===== src/rtl/spike_io_pkg.sv =====
// spike_io_pkg
//   Shared definitions for the host-side output-queue drain: FSM state
//   encoding, host word type codes, default widths and helpers that derive
//   the host word field layout from the width parameters.
//   Host word layout (MSB..LSB): {Type, BT, Payload}
//     Event  payload = {1'b0, neuron ID}
//     Marker payload = spike count for the closed step
package spike_io_pkg;

   localparam int BT_WIDTH_DEF          = 36;
   localparam int NEURON_ADDR_WIDTH_DEF = 8;
   localparam int TOTAL_WIDTH_DEF       = 32;

   typedef enum logic [2:0] {
      ST_IDLE      = 3'd0,
      ST_POP       = 3'd1,
      ST_SETTLE    = 3'd2,
      ST_SEND_EVT  = 3'd3,
      ST_SEND_MARK = 3'd4
   } drain_state_e;

   localparam logic TYPE_EVENT = 1'b0;
   localparam logic TYPE_MARK  = 1'b1;

   function automatic int payload_width(input int naw);
      return naw + 1;
   endfunction

   function automatic int host_width(input int btw, input int naw);
      return 1 + btw + payload_width(naw);
   endfunction

   function automatic int bt_lsb(input int naw);
      return payload_width(naw);
   endfunction

   function automatic int type_bit(input int btw, input int naw);
      return btw + payload_width(naw);
   endfunction

   localparam int PAYLOAD_W_DEF = payload_width(NEURON_ADDR_WIDTH_DEF);
   localparam int HOST_W_DEF    = host_width(BT_WIDTH_DEF, NEURON_ADDR_WIDTH_DEF);
   localparam int BT_LSB_DEF    = bt_lsb(NEURON_ADDR_WIDTH_DEF);
   localparam int TYPE_BIT_DEF  = type_bit(BT_WIDTH_DEF, NEURON_ADDR_WIDTH_DEF);

endpackage


===== src/rtl/spike_output_drain_host_word_reg.sv =====
// host_word_reg
//   Single-entry valid/ready holding register for the host stream. A word
//   is loaded once and held unchanged until the host accepts it.
// Ports:
//   Clock, Reset  clock, synchronous active-high reset
//   load_i        load data_i and raise valid (only issued while empty)
//   data_i        word to load
//   ready_i       host accepts the held word
//   valid_o       held word valid
//   data_o        held word
//   fire_o        handshake completes this cycle
module host_word_reg
   import spike_io_pkg::*;
#(
   parameter int W = HOST_W_DEF
) (
   input  logic         Clock,
   input  logic         Reset,
   input  logic         load_i,
   input  logic [W-1:0] data_i,
   input  logic         ready_i,
   output logic         valid_o,
   output logic [W-1:0] data_o,
   output logic         fire_o
);

   logic         valid_q, valid_d;
   logic [W-1:0] data_q, data_d;

   assign fire_o  = valid_q & ready_i;
   assign valid_o = valid_q;
   assign data_o  = data_q;

   always_comb begin
      valid_d = valid_q;
      data_d  = data_q;
      if (load_i) begin
         valid_d = 1'b1;
         data_d  = data_i;
      end else if (fire_o) begin
         valid_d = 1'b0;
      end
   end

   always_ff @(posedge Clock) begin
      if (Reset) begin
         valid_q <= 1'b0;
         data_q  <= '0;
      end else begin
         valid_q <= valid_d;
         data_q  <= data_d;
      end
   end

endmodule


===== src/rtl/spike_output_drain.sv =====
// spike_output_drain
//   Drains the Output Queue toward the host: each entry is popped exactly
//   once and sent as an event word; a marker word carrying the spike count
//   closes every timestep that produced at least one spike.
// Ports:
//   Clock, Reset      clock, synchronous active-high reset
//   Enable            drain permitted (sampled in IDLE only)
//   CurrentBT         controller's current biological time
//   IsOutQueueEmpty   queue empty flag
//   OutBT_Head/OutNID_Head  queue head entry
//   OutDequeue        registered single-cycle pop strobe
//   HostValid/HostReady/HostData  host stream {Type, BT, Payload}
//   EventsSent        running count of accepted event words (wraps)
//   Busy              FSM not in IDLE
//
//   state      | meaning
//   -----------+------------------------------------------------------
//   IDLE       | decide: flush a marker, pop the head, or wait
//   POP        | OutDequeue high for this one cycle
//   SETTLE     | let the queue head advance; load the event word
//   SEND_EVT   | event word offered until accepted
//   SEND_MARK  | end-of-step marker offered until accepted
module spike_output_drain
   import spike_io_pkg::*;
#(
   parameter int BT_WIDTH          = BT_WIDTH_DEF,
   parameter int NEURON_ADDR_WIDTH = NEURON_ADDR_WIDTH_DEF,
   parameter int TOTAL_WIDTH       = TOTAL_WIDTH_DEF
) (
   input  logic                                  Clock,
   input  logic                                  Reset,
   input  logic                                  Enable,
   input  logic [BT_WIDTH-1:0]                   CurrentBT,
   input  logic                                  IsOutQueueEmpty,
   input  logic [BT_WIDTH-1:0]                   OutBT_Head,
   input  logic [NEURON_ADDR_WIDTH-1:0]          OutNID_Head,
   output logic                                  OutDequeue,
   output logic                                  HostValid,
   input  logic                                  HostReady,
   output logic [BT_WIDTH+NEURON_ADDR_WIDTH+1:0] HostData,
   output logic [TOTAL_WIDTH-1:0]                EventsSent,
   output logic                                  Busy
);

   localparam int PW = payload_width(NEURON_ADDR_WIDTH);
   localparam int HW = host_width(BT_WIDTH, NEURON_ADDR_WIDTH);

   drain_state_e                 state_q, state_d;
   logic [BT_WIDTH-1:0]          last_bt_q, last_bt_d;
   logic [PW-1:0]                step_cnt_q, step_cnt_d;
   logic                         have_step_q, have_step_d;
   logic [BT_WIDTH-1:0]          held_bt_q, held_bt_d;
   logic [NEURON_ADDR_WIDTH-1:0] held_nid_q, held_nid_d;
   logic [TOTAL_WIDTH-1:0]       events_q, events_d;
   logic                         deq_q, deq_d;

   logic          word_load;
   logic [HW-1:0] word_data;
   logic          word_fire;
   logic          step_closed;

   // A step closes when the queue head moves to a new BT, or when the queue
   // is empty and the controller has moved on; either way only if the step
   // actually carried spikes.
   assign step_closed = have_step_q &&
                        (IsOutQueueEmpty ? (CurrentBT != last_bt_q)
                                         : (OutBT_Head != last_bt_q));

   always_comb begin
      state_d     = state_q;
      last_bt_d   = last_bt_q;
      step_cnt_d  = step_cnt_q;
      have_step_d = have_step_q;
      held_bt_d   = held_bt_q;
      held_nid_d  = held_nid_q;
      events_d    = events_q;
      word_load   = 1'b0;
      word_data   = '0;
      case (state_q)
         ST_IDLE: begin
            if (step_closed) begin
               state_d   = ST_SEND_MARK;
               word_load = 1'b1;
               word_data = {TYPE_MARK, last_bt_q, step_cnt_q};
            end else if (Enable && !IsOutQueueEmpty) begin
               held_bt_d  = OutBT_Head;
               held_nid_d = OutNID_Head;
               state_d    = ST_POP;
            end
         end
         ST_POP:    state_d = ST_SETTLE;
         ST_SETTLE: begin
            state_d   = ST_SEND_EVT;
            word_load = 1'b1;
            word_data = {TYPE_EVENT, held_bt_q, 1'b0, held_nid_q};
         end
         ST_SEND_EVT: begin
            if (word_fire) begin
               last_bt_d   = held_bt_q;
               have_step_d = 1'b1;
               if (step_cnt_q != '1) step_cnt_d = step_cnt_q + 1'b1;
               events_d    = events_q + 1'b1;
               state_d     = ST_IDLE;
            end
         end
         ST_SEND_MARK: begin
            if (word_fire) begin
               step_cnt_d  = '0;
               have_step_d = 1'b0;
               state_d     = ST_IDLE;
            end
         end
         default: state_d = ST_IDLE;
      endcase
      deq_d = (state_d == ST_POP);
   end

   always_ff @(posedge Clock) begin
      if (Reset) begin
         state_q     <= ST_IDLE;
         last_bt_q   <= '0;
         step_cnt_q  <= '0;
         have_step_q <= 1'b0;
         held_bt_q   <= '0;
         held_nid_q  <= '0;
         events_q    <= '0;
         deq_q       <= 1'b0;
      end else begin
         state_q     <= state_d;
         last_bt_q   <= last_bt_d;
         step_cnt_q  <= step_cnt_d;
         have_step_q <= have_step_d;
         held_bt_q   <= held_bt_d;
         held_nid_q  <= held_nid_d;
         events_q    <= events_d;
         deq_q       <= deq_d;
      end
   end

   host_word_reg #(.W(HW)) u_word (
      .Clock   (Clock),
      .Reset   (Reset),
      .load_i  (word_load),
      .data_i  (word_data),
      .ready_i (HostReady),
      .valid_o (HostValid),
      .data_o  (HostData),
      .fire_o  (word_fire)
   );

   assign OutDequeue = deq_q;
   assign EventsSent = events_q;
   assign Busy       = (state_q != ST_IDLE);

endmodule

===== config.mk =====
export PLATFORM = asap7
export DESIGN_NAME = spike_output_drain
export DESIGN_NICKNAME = d
export VERILOG_FILES = /design/src/rtl/spike_io_pkg.sv /design/src/rtl/spike_output_drain_host_word_reg.sv /design/src/rtl/spike_output_drain.sv
export SDC_FILE = /design/constraint.sdc
export NUM_CORES = 1
export LEC_CHECK = 0
export ABC_AREA = 1
export BUFFER_PORTS_ARGS = -buffer_cell BUFx4_ASAP7_75t_R
export CAP_MARGIN = 40
export CELL_PAD_IN_SITES_DETAIL_PLACEMENT = 0
export CELL_PAD_IN_SITES_GLOBAL_PLACEMENT = 1
export CORE_AREA = 1 1 18.5 20.4
export CORNER = TC
export CTS_CLUSTER_SIZE = 28
export DETAILED_ROUTE_END_ITERATION = 10
export DIE_AREA = 0 0 19.5 21.4
export GPL_TIMING_DRIVEN = 0
export HOLD_SLACK_MARGIN = 3.0
export PLACE_DENSITY_LB_ADDON = 0.2
export SLEW_MARGIN = 20
export SYNTH_ARGS = -nofsm -noshare
export SYNTH_HDL_FRONTEND = slang
export SYNTH_SLANG_ARGS = --single-unit

===== constraint.sdc =====
# times in ps, capacitances in fF
create_clock -name Clock -period 400 [get_ports Clock]
set_input_delay 20 -clock Clock [delete_from_list [all_inputs] [get_ports Clock]]
set_output_delay 20 -clock Clock [all_outputs]
set_load 2 [all_outputs]

[Word level (Yosys, flattened, before mapping)]
Index checks and enable logic that the tools add are counted.
Word-level totals
  flip-flop bits (word level): 173
  logic and storage cells: 54
  bits of input ports: 85
  output and inout port bits: 81
Operators by class
  reductions and logical operators: 12
  equality and inequality tests: 11
  bitwise logic cells: 2
  add/sub/neg operators: 2
  muxes and demuxes: 17
Operators with widths (count)
  $pmux 46 s2: 1
  $ne 36x36->1: 2
  $mux 46: 1
  $add 32x1->32 const B: 1
  $mux 9: 3
  $pmux 9 s2: 1
  $pmux 3 s4: 1
  $add 9x1->9 const B: 1
  $mux 3: 3
  $ne 9x9->1 const B: 1
  $eq 3x1->1 const B: 2
  $eq 3x2->1 const B: 2
  $reduce_and 3->1: 2
  $mux 1: 5
  $ne 2x1->1 const B: 2
  $pmux 1 s2: 2
  $reduce_and 4->1: 1
  $reduce_bool 2->1: 2
  $eq 3x3->1 const B: 1
  $logic_not 3->1: 1
  $reduce_bool 3->1: 1
  $logic_and 1x1->1: 2
  $ne 2x2->1 const B: 1
  $reduce_and 2->1: 1
  other kinds (4): 4

[Longest topological paths before layout]
Gate-level depths: netlist of run 1.
  depth after elaboration: 6
  gate-level depth with buffers: 18

[Hierarchy]
Synthesis of run 1 repeated with hierarchy kept, for this count alone.
Unflattened totals
  cells, all modules: 1326
  area total of the unflattened synthesis: 161.138 um2
By module, submodules not included
  spike_output_drain: times used 1, area each 125.169 um2, cells an instance 1074
  host_word_reg: times used 1, area each 35.969 um2, cells an instance 252

[Least setup slack after synthesis of run 1]
Ideal clock, no wire load.
  path type: flip-flop to flip-flop
  start point: register step_cnt_q[0]
  end point: register step_cnt_q[8]
  buffers on the path: 0
  slack: 59.3 ps
  setup time: 16.7 ps
  data arrival time: 324.0 ps
  stages on the path, launching flop included: 12
  required time: 383.3 ps
  cell sequence: DFFHQNx1 > INVx1 > NAND2x1 > NOR2x1 > NAND2x1 > NOR2x1 > AND3x1 > AND2x2 > AO21x1 > NAND2x1 > AO21x1 > AND2x2
On the way
  longest elaborated chain between the ends: 4
Ends and longest elaborated chain
  from (decl): line spike_output_drain.sv:50  | logic [PW-1:0] step_cnt_q, step_cnt_d;
  from (signal assigned): line spike_output_drain.sv:131  | step_cnt_q <= step_cnt_d;
  $add 9x1->9: line spike_output_drain.sv:101  | if (step_cnt_q != '1) step_cnt_d = step_cnt_q + 1'b1;
  $mux 9: line spike_output_drain.sv:101
  $mux 9: line spike_output_drain.sv:98  | if (word_fire) begin
  $pmux 9 s2: line spike_output_drain.sv:79  | case (state_q)
Parallel ways exist; a longest one is shown, timed or not. The select of a mux whose other input is x is not followed.
A chain may end at the register's enable or synchronous reset.

[Final worst setup path of run 1]
  start point: register last_bt_q[14]
  end point: register held_bt_q[29]
On the way
  longest elaborated chain between the ends: 5
Ends and longest elaborated chain
  from (decl): line spike_output_drain.sv:49  | logic [BT_WIDTH-1:0] last_bt_q, last_bt_d;
  from (signal assigned): line spike_output_drain.sv:130  | last_bt_q <= last_bt_d;
  $ne 36x36->1 (on tied branches): line spike_output_drain.sv:67, spike_output_drain.sv:66
  $mux 1 *: line spike_output_drain.sv:66  | (IsOutQueueEmpty ? (CurrentBT != last_bt_q)
  $logic_and 1x1->1 *: line spike_output_drain.sv:65  | assign step_closed = have_step_q &&
  $not 1->1 (no line) *
  $reduce_and 3->1 (no line) *
  to (signal assigned): line spike_output_drain.sv:133  | held_bt_q <= held_bt_d;
  to (decl): line spike_output_drain.sv:52  | logic [BT_WIDTH-1:0] held_bt_q, held_bt_d;
Every way passes the cells marked *; elsewhere a longest branch is shown, timed or not.

==> results.md, run 1 <==
* Max-cap violations at 0
* Clock latency on the worst-skew pair at 88 ps
* Port buffer count at around 160
* Buf/Inv on CP at 4
* Layout Nets at 1681
* Post-route ant nets at 0
* Sequential share of the synthesized area at 0.338
* CTS tree: done
* Max-slew violation count at 0
* Boundary Pins at about 170
* First-pass GRT wire length at about 5500 um
* Fin crit period at 379 ps
* CTS root buf: BUFx4
* CP max stage cell: DFFHQNx1
* Unrepaired setup endpoints after global routing: no
* Worst VDD drop at roughly 0.0025 V
* Combinational family with the most area after synthesis: simple AND/OR/NAND/NOR gates
* Clock-pin slew on the worst setup and hold paths at 19 ps
* Total congestion overflow at 0
* Status: completed
* Max Clk Rate at between 2000 and 3000 MHz
* Die Span X at between 15 and 20 um
* Cell mode on critical path: NAND2x1
* Row count at between 70 and 80
* Worst EP required at 476 ps
* Fin. Hold Viols at 0
* Net Count, Synth at ~1400
* Post-synthesis adder-cell area fraction at 0
* Total detailed-routing wirelength at approximately 3600 um
* Initial Utilization at 0.446
* Slew HR at 0.725
* Max Root-Sink Buffers at 2
* Gr usage total at 0.106
* Hold Crit Class: primary input to register
* Kind of start point of the critical path: register
* CP Capture Type: register
* TNS Setup at 0 ps
* Die Y at 21.4 um
* Post-CTS setup buffers at 0
* DR vias/cell at 6.55
* 1st-pass router iterations at 2
* CP max FO at 10
* Unique masters post-synth at 31
* Final Skew at 6.91 ps
* Simple-gate share of the synthesized area at 0.290
* N_diodes at 0
* Core ar. at between 300 and 400 um^2
* Synth Area per Inst at about 0.12 um^2
* Crit-path cells: INVx1 > OAI21x1 > NAND2x1 > NOR2x1 > NAND2x1 > NOR2x1 > NAND3x1 > OAI21x1 > NAND2x2 > INVx8 > BUFx12f > NAND2x1 > BUFx2 > AOI21x1
* GP Congestion at between 0.5 and 0.6
* Number of global-route vias before repair at about 11000
* Final setup fails at 0
* Drc violations at 0
* Die area at about 420 um^2
* Max incr delay on CP at a little under 60 ps
* Post-Syn Instances at around 1300
* Routed WL per cell at 2.06 um
* Crit path DAT at between 400 and 500 ps
* Synth area leaders: DFFHQNx1, AOI21x1, NAND2x1
* Biggest area consumer among synthesized cells: DFFHQNx1
* Final Power at around 1.3 mW
* Vias at roughly 11000
* H-tree Lvls at 4
* Hold_buf cts at between 100 and 150
* PostCTS Resize Cnt at 0
* Clk sink count at 173
* Share of layout cells above drive strength 1 at 0.363
* Xor and xnor area share after synthesis at 0.0151
* Largest net degree at the start of global routing at 17
* Period utilization at 0.947
* Yosys top cell area share at 0.338
* Worst-Margin Slew at approximately 88 ps
* Synth warn at 1
* PD cells at 6830 mW/mm^2
* Hpwl dp at approximately 2600 um
* Worst Setup Path Type: register to register
* Post-Syn Area at 149 um^2
* Layout area overhead at 24.6%
* LEAKAGE at between 150 and 200 nW
* CTS Buf Count at 17
* Compound-Gate Fraction of Synth Area at 0.242
* #FFs+latches synth at ~170
* Delay-heaviest family, CP: simple AND/OR/NAND/NOR gates
* First DRT Iteration DRCs at approximately 110
## cell usage in the layout (no fill, tap or decap), types with 2 or more instances in the layout
| master | n |
|---|---|
| NAND3x1 | 5 |
| INVx1 | 211 |
| AO21x1 | 23 |
| NAND2x1 | 161 |
| BUFx4 | 166 |
| BUFx6f | 16 |
| OR2x2 | 3 |
| OR4x1 | 2 |
| BUFx4f | 5 |
| NOR2x1 | 157 |
| OR3x1 | 7 |
| AND3x1 | 76 |
| BUFx10 | 16 |
| INVx3 | 3 |
| OA211x2 | 4 |
| NOR2x2 | 5 |
| BUFx24 | 4 |
| AOI22x1 | 3 |
| BUFx12f | 6 |
| BUFx2 | 177 |
| AND5x1 | 3 |
| AOI211x1 | 2 |
| AND2x2 | 63 |
| OAI21x1 | 72 |
| DFFHQNx1 | 173 |
| OA21x2 | 92 |
| XOR2x2 | 14 |
| AND4x1 | 2 |
| BUFx3 | 3 |
| AOI21x1 | 128 |
## cells by family (layout without fill, tap and decap cells)
group	Yosys count	in the layout
DFF	173	173
AOI/OAI and AO/OA	325	325
buffers and inverters	281	611
xor gates and xnor gates	14	14
and+or+nand+nor	485	485
## per-layer routing
| layer | track usage | wire length [um] | up-vias |
|---|---|---|---|
| M1 | - | - | 4638 |
| M2 | 0.234 | 1470 | 6231 |
| M7 | 0 | 0 | - |
| M3 | 0.224 | 1800 | 476 |
| M5 | 0.0242 | 95 | 0 |
| M6 | 0 | 0 | 0 |
| M4 | 0.0271 | 228 | 114 |
## metrics by stage
| stage | utilization | std cells | area [um^2] | worst slack (ps) | hold slack [ps] |
|---|---|---|---|---|---|
| floorplan | - | 1278 | 149 | 59.3 | 27.3 |
| global placement | 0.508 | 1583 | 170 | 16.8 | 52.8 |
| detailed placement | 0.508 | 1583 | 170 | 18.8 | 52.9 |
| CTS | 0.555 | 1749 | 186 | 24.8 | 3.06 |
| global route | 0.555 | 1750 | 186 | 5.25 | 7.19 |
| finish | 0.555 | 1750 | 186 | 21.0 | 10.9 |
## path summary, 6_finish.rpt
path,from,endpoint,slack (ps),depth (start not counted)
worst max register to register,last_bt_q[14]$_SDFFE_PP0P_,held_bt_q[29]$_SDFFE_PP0P_,21,14
worst max-delay path,last_bt_q[14]$_SDFFE_PP0P_,held_bt_q[29]$_SDFFE_PP0P_,21,14
worst min-delay path,OutNID_Head[0],held_nid_q[0]$_SDFFE_PP0P_,11,6
worst min register to register,EventsSent[22]$_SDFFE_PP0P_,EventsSent[22]$_SDFFE_PP0P_,53,1
## where the power goes
| group | internal (mW) | total [mW] | switching, mW | leakage (nW) |
|---|---|---|---|---|
| registers | 0.531 | 0.537 | 0.00539 | 38.1 |
| logic | 0.112 | 0.236 | 0.125 | 133 |
| clock network | 0.295 | 0.496 | 0.201 | 8.82 |
| total | 0.938 | 1.27 | 0.331 | 180 |
## cell usage after synthesis
cell type    n
OR4x1        2
BUFx4f       4
AND2x2      63
BUFx6f      16
BUFx12f      6
AO21x2       1
BUFx4        2
AOI21x1    128
AND3x1      76
INVx4        1
NAND2x1    161
XOR2x2      14
INVx8        1
AND5x1       3
OR2x2        3
OA21x2      92
NOR2x2       5
BUFx3        3
NAND3x1      5
AND4x1       2
OA211x2      4
OAI21x1     72
NOR2x1     157
NAND2x2      1
AOI211x1     2
AOI22x1      3
DFFHQNx1   173
OR3x1        7
BUFx2       37
INVx1      211
AO21x1      23
## flip-flops by register name, summed over array words and instances (netlist names)
signal / cells
OutDequeue: 1
held_bt_q: 36
last_bt_q: 36
EventsSent: 32
step_cnt_q: 9
state_q: 3
have_step_q: 1
u_word.valid_o: 1
u_word.data_o: 46
held_nid_q: 8
## layout make-up
class | count | area (um^2)
plain buffers | 68 | 7.54
clock buffers | 26 | 5.53
clock inverters | 5 | 0.437
fillers | 1901 | 149
inverters | 213 | 9.46
multi-input cells | 824 | 81.6
flip-flops and latches | 173 | 50.4
well taps | 142 | 4.14
repair buffers | 299 | 26.6
## worst min-delay path, delay by kind of cell
family,cells,cell delay [ps]
AO/OA/AOI/OAI,1,10
AND/OR/NAND/NOR,1,8
buffers and inverters,4,74
Power figures use the tool's default switching activity.
==> inputs of run 2 (changes only) <==
--- a/config.mk
+++ b/config.mk
@@ -10,14 +10,15 @@
 export CAP_MARGIN = 40
 export CELL_PAD_IN_SITES_DETAIL_PLACEMENT = 0
 export CELL_PAD_IN_SITES_GLOBAL_PLACEMENT = 1
-export CORE_AREA = 1 1 18.5 20.4
+export CORE_AREA = 0.5 0.5 18 19.9
 export CORNER = TC
 export CTS_CLUSTER_SIZE = 28
 export DETAILED_ROUTE_END_ITERATION = 10
-export DIE_AREA = 0 0 19.5 21.4
+export DIE_AREA = 0 0 18.5 20.4
 export GPL_TIMING_DRIVEN = 0
 export HOLD_SLACK_MARGIN = 3.0
 export PLACE_DENSITY_LB_ADDON = 0.2
+export SKIP_CTS_REPAIR_TIMING = 1
 export SLEW_MARGIN = 20
 export SYNTH_ARGS = -nofsm -noshare
 export SYNTH_HDL_FRONTEND = slang
==> run 2 against run 1 <==
- first-iteration DRC count grew 2.7%
- setup slack lost 0.23 ps
- largest cell class unchanged
- register-to-register slack is essentially flat
- total power grew 0.99%
- design area is essentially flat
- wire length shrank 3.0%
- flip-flop and latch count is the same
- critical path depth is the same
- worst hold slack lost 4.5 ps
- critical path type unchanged
- clock power grew 3%
- sequential power is essentially flat
- core utilization is essentially flat
==> results.md, run 2 (synthesized netlist as in run 1, its figures left out) <==
* Boundary Pins at 166 (unchanged)
* Total congestion overflow at 0 (unchanged)
* Max incr delay on CP at 58 ps (about the same)
* Clock-pin slew on the worst setup and hold paths at 17 ps (was 19 ps)
* Row count at 71 (unchanged)
* CP max FO at 10 (unchanged)
* PD cells at 6900 mW/mm^2 (was 6830 mW/mm^2)
* Non-filler cells, final at 1748 (was 1750)
* Final Power at 1.28 mW (was 1.27 mW)
* Final core occ at 0.556 (was 0.555)
* Final Skew at 6.45 ps (was 6.91 ps)
* Worst Setup Path Type: register to register (unchanged)
* Cell mode on critical path: NAND2x1 (unchanged)
* GP Congestion at 0.559 (was 0.564)
* Power Internal at 0.951 mW (was 0.938 mW)
* Max Root-Sink Buffers at 2 (unchanged)
* Most frequent cells in the layout: INVx1, DFFHQNx1, BUFx2, BUFx4, NAND2x1 (was INVx1, BUFx2, DFFHQNx1, BUFx4, NAND2x1)
* Final setup fails at 0 (unchanged)
* Largest net degree at the start of global routing at 17 (unchanged)
* CTS Buf Count at 17 (unchanged)
* Number of global-route vias before repair at 10180 (was 10998)
* Post-route ant nets at 0 (unchanged)
* Most common cell after layout, fill and taps aside: INVx1 (unchanged)
* Critical Path Start: last_bt_q[14]$_SDFFE_PP0P_ (unchanged)
* Dpl cells at 1583 (unchanged)
* N_diodes at 0 (unchanged)
* Max Clk Rate at 2640 MHz (about the same)
* First DRT Iteration DRCs at 115 (was 112)
* CTS tree: done (unchanged)
* Die area at 377 um^2 (was 417 um^2)
* Core ar. at 334 um^2 (unchanged)
* Die Span X at 18.5 um (was 19.5 um)
* Max-slew violation count at 0 (unchanged)
* Area after DPL at 170 um^2 (unchanged)
* Layout Nets at 1679 (was 1681)
* M2 usage at 0.258 (was 0.234)
* Worst hold path startpoint: OutBT_Head[22] (was OutNID_Head[0])
* TNS Setup at 0 ps (unchanged)
* Crit path DAT at 456 ps (was 455 ps)
* Share of layout cells above drive strength 1 at 0.362 (was 0.363)
* Die Y at 20.4 um (was 21.4 um)
* Worst reg2reg startpoint: last_bt_q[14]$_SDFFE_PP0P_ (unchanged)
* Crit-path cells: INVx1 > OAI21x1 > NAND2x1 > NOR2x1 > NAND2x1 > NOR2x1 > NAND3x1 > OAI21x1 > NAND2x2 > INVx8 > BUFx12f > NAND2x1 > BUFx2 > AOI21x1 (unchanged)
* DR vias/cell at 6.48 (was 6.55)
* Sw power at 0.331 mW (about the same)
* Fin. Hold Viols at 0 (unchanged)
* Fin crit period at 379 ps (about the same)
* Initial Utilization at 0.446 (unchanged)
* Routed WL per cell at 2.00 um (was 2.06 um)
* Clock latency on the worst-skew pair at 88 ps (about the same)
* Hold Crit Class: primary input to register (unchanged)
* Period utilization at 0.948 (was 0.947)
* LEAKAGE at 180 nW (about the same)
* Reg power frac at 0.419 (was 0.423)
* Total detailed-routing wirelength at 3490 um (was 3600 um)
* Worst-Margin Slew at 88.1 ps (was 87.9 ps)
* Worst EP required at 477 ps (was 476 ps)
* Global-route track usage on M3 at 0.235 (was 0.224)
* Port buffer count at 163 (unchanged)
* Finished Cell Area at 186 um^2 (about the same)
* CP Capture Type: register (unchanged)
* Worst VDD drop at 0.00264 V (was 0.00251 V)
* H-tree Lvls at 4 (unchanged)
* Busiest grt layer: M2 (unchanged)
* 1st-pass router iterations at 4 (was 2)
* Grt M4 use at 0.0264 (was 0.0271)
* CTS root buf: BUFx4 (unchanged)
* Slew HR at 0.725 (about the same)
* Max reg flops at 46 (unchanged)
* Clock share of power at 0.398 (was 0.391)
* Switching part of the total at 0.258 (was 0.261)
* Layout area overhead at 24.6% (about the same)
* Combinational share of power at 0.183 (was 0.186)
* First-pass GRT wire length at 5260 um (was 5540 um)
* Unrepaired setup endpoints after global routing: no (unchanged)
* Drc violations at 0 (unchanged)
* Gr usage total at 0.112 (was 0.106)
* Max-cap violations at 0 (unchanged)
* Kind of start point of the critical path: register (unchanged)
* CP max stage cell: DFFHQNx1 (unchanged)
* Hpwl dp at 2550 um (was 2650 um)
* Clk sink count at 173 (unchanged)
* Status: completed (unchanged)
* Vias at 11332 (was 11459)
[run 2: routing by layer]
layer  wire length [um]  vias up
M7                    0        -
M6                    0        0
M5                   74        0
M4                  227      114
M3                 1770      487
M2                 1420     6097
M1                    -     4634
[run 2: worst paths after layout]
path / to / slack (ps) / depth (start not counted)
setup reg to reg: held_bt_q[26]$_SDFFE_PP0P_ / 21 / 14
hold / removal: held_bt_q[22]$_SDFFE_PP0P_ / 6 / 5
setup / recovery: held_bt_q[26]$_SDFFE_PP0P_ / 21 / 14
hold reg to reg: EventsSent[22]$_SDFFE_PP0P_ / 53 / 1
[run 2: stage by stage]
step | setup WS (ps) | hold WS (ps)
2_1_floorplan | 59.3 | 27.3
5_1_grt | 4.83 | 3.52
4_1_cts | 23.9 | -42.3
3_5_place_dp | 20.8 | 53.2
3_3_place_gp | 18.3 | 52.8
6_report | 20.8 | 6.46
[run 2: area by class of cell]
| class | instances | area [um^2] |
|---|---|---|
| fill | 1951 | 149 |
| sequential | 173 | 50.4 |
| clock buffer | 27 | 5.82 |
| clock inverter | 4 | 0.350 |
| timing repair buffer | 297 | 26.4 |
| multi-input combinational | 824 | 81.6 |
| inverter | 213 | 9.46 |
| tap | 142 | 4.14 |
| buffer | 68 | 7.54 |
[run 2: worst max-delay path: cells and delay by family, from the launching register on]
kind            cells  cell delay (ps)
buf+inv             4               98
simple gates        7              160
flops               1               58
compound gates      3               46
[run 2: power by group through the flow]
stage          clock [mW]  combinational (mW)  sequential, mW
5_1_grt             0.528               0.246           0.537
2_1_floorplan           0               0.157           0.555
3_5_place_dp            0               0.213           0.555
6_report            0.510               0.235           0.537
3_3_place_gp            0               0.212           0.555
4_1_cts             0.515               0.214           0.537
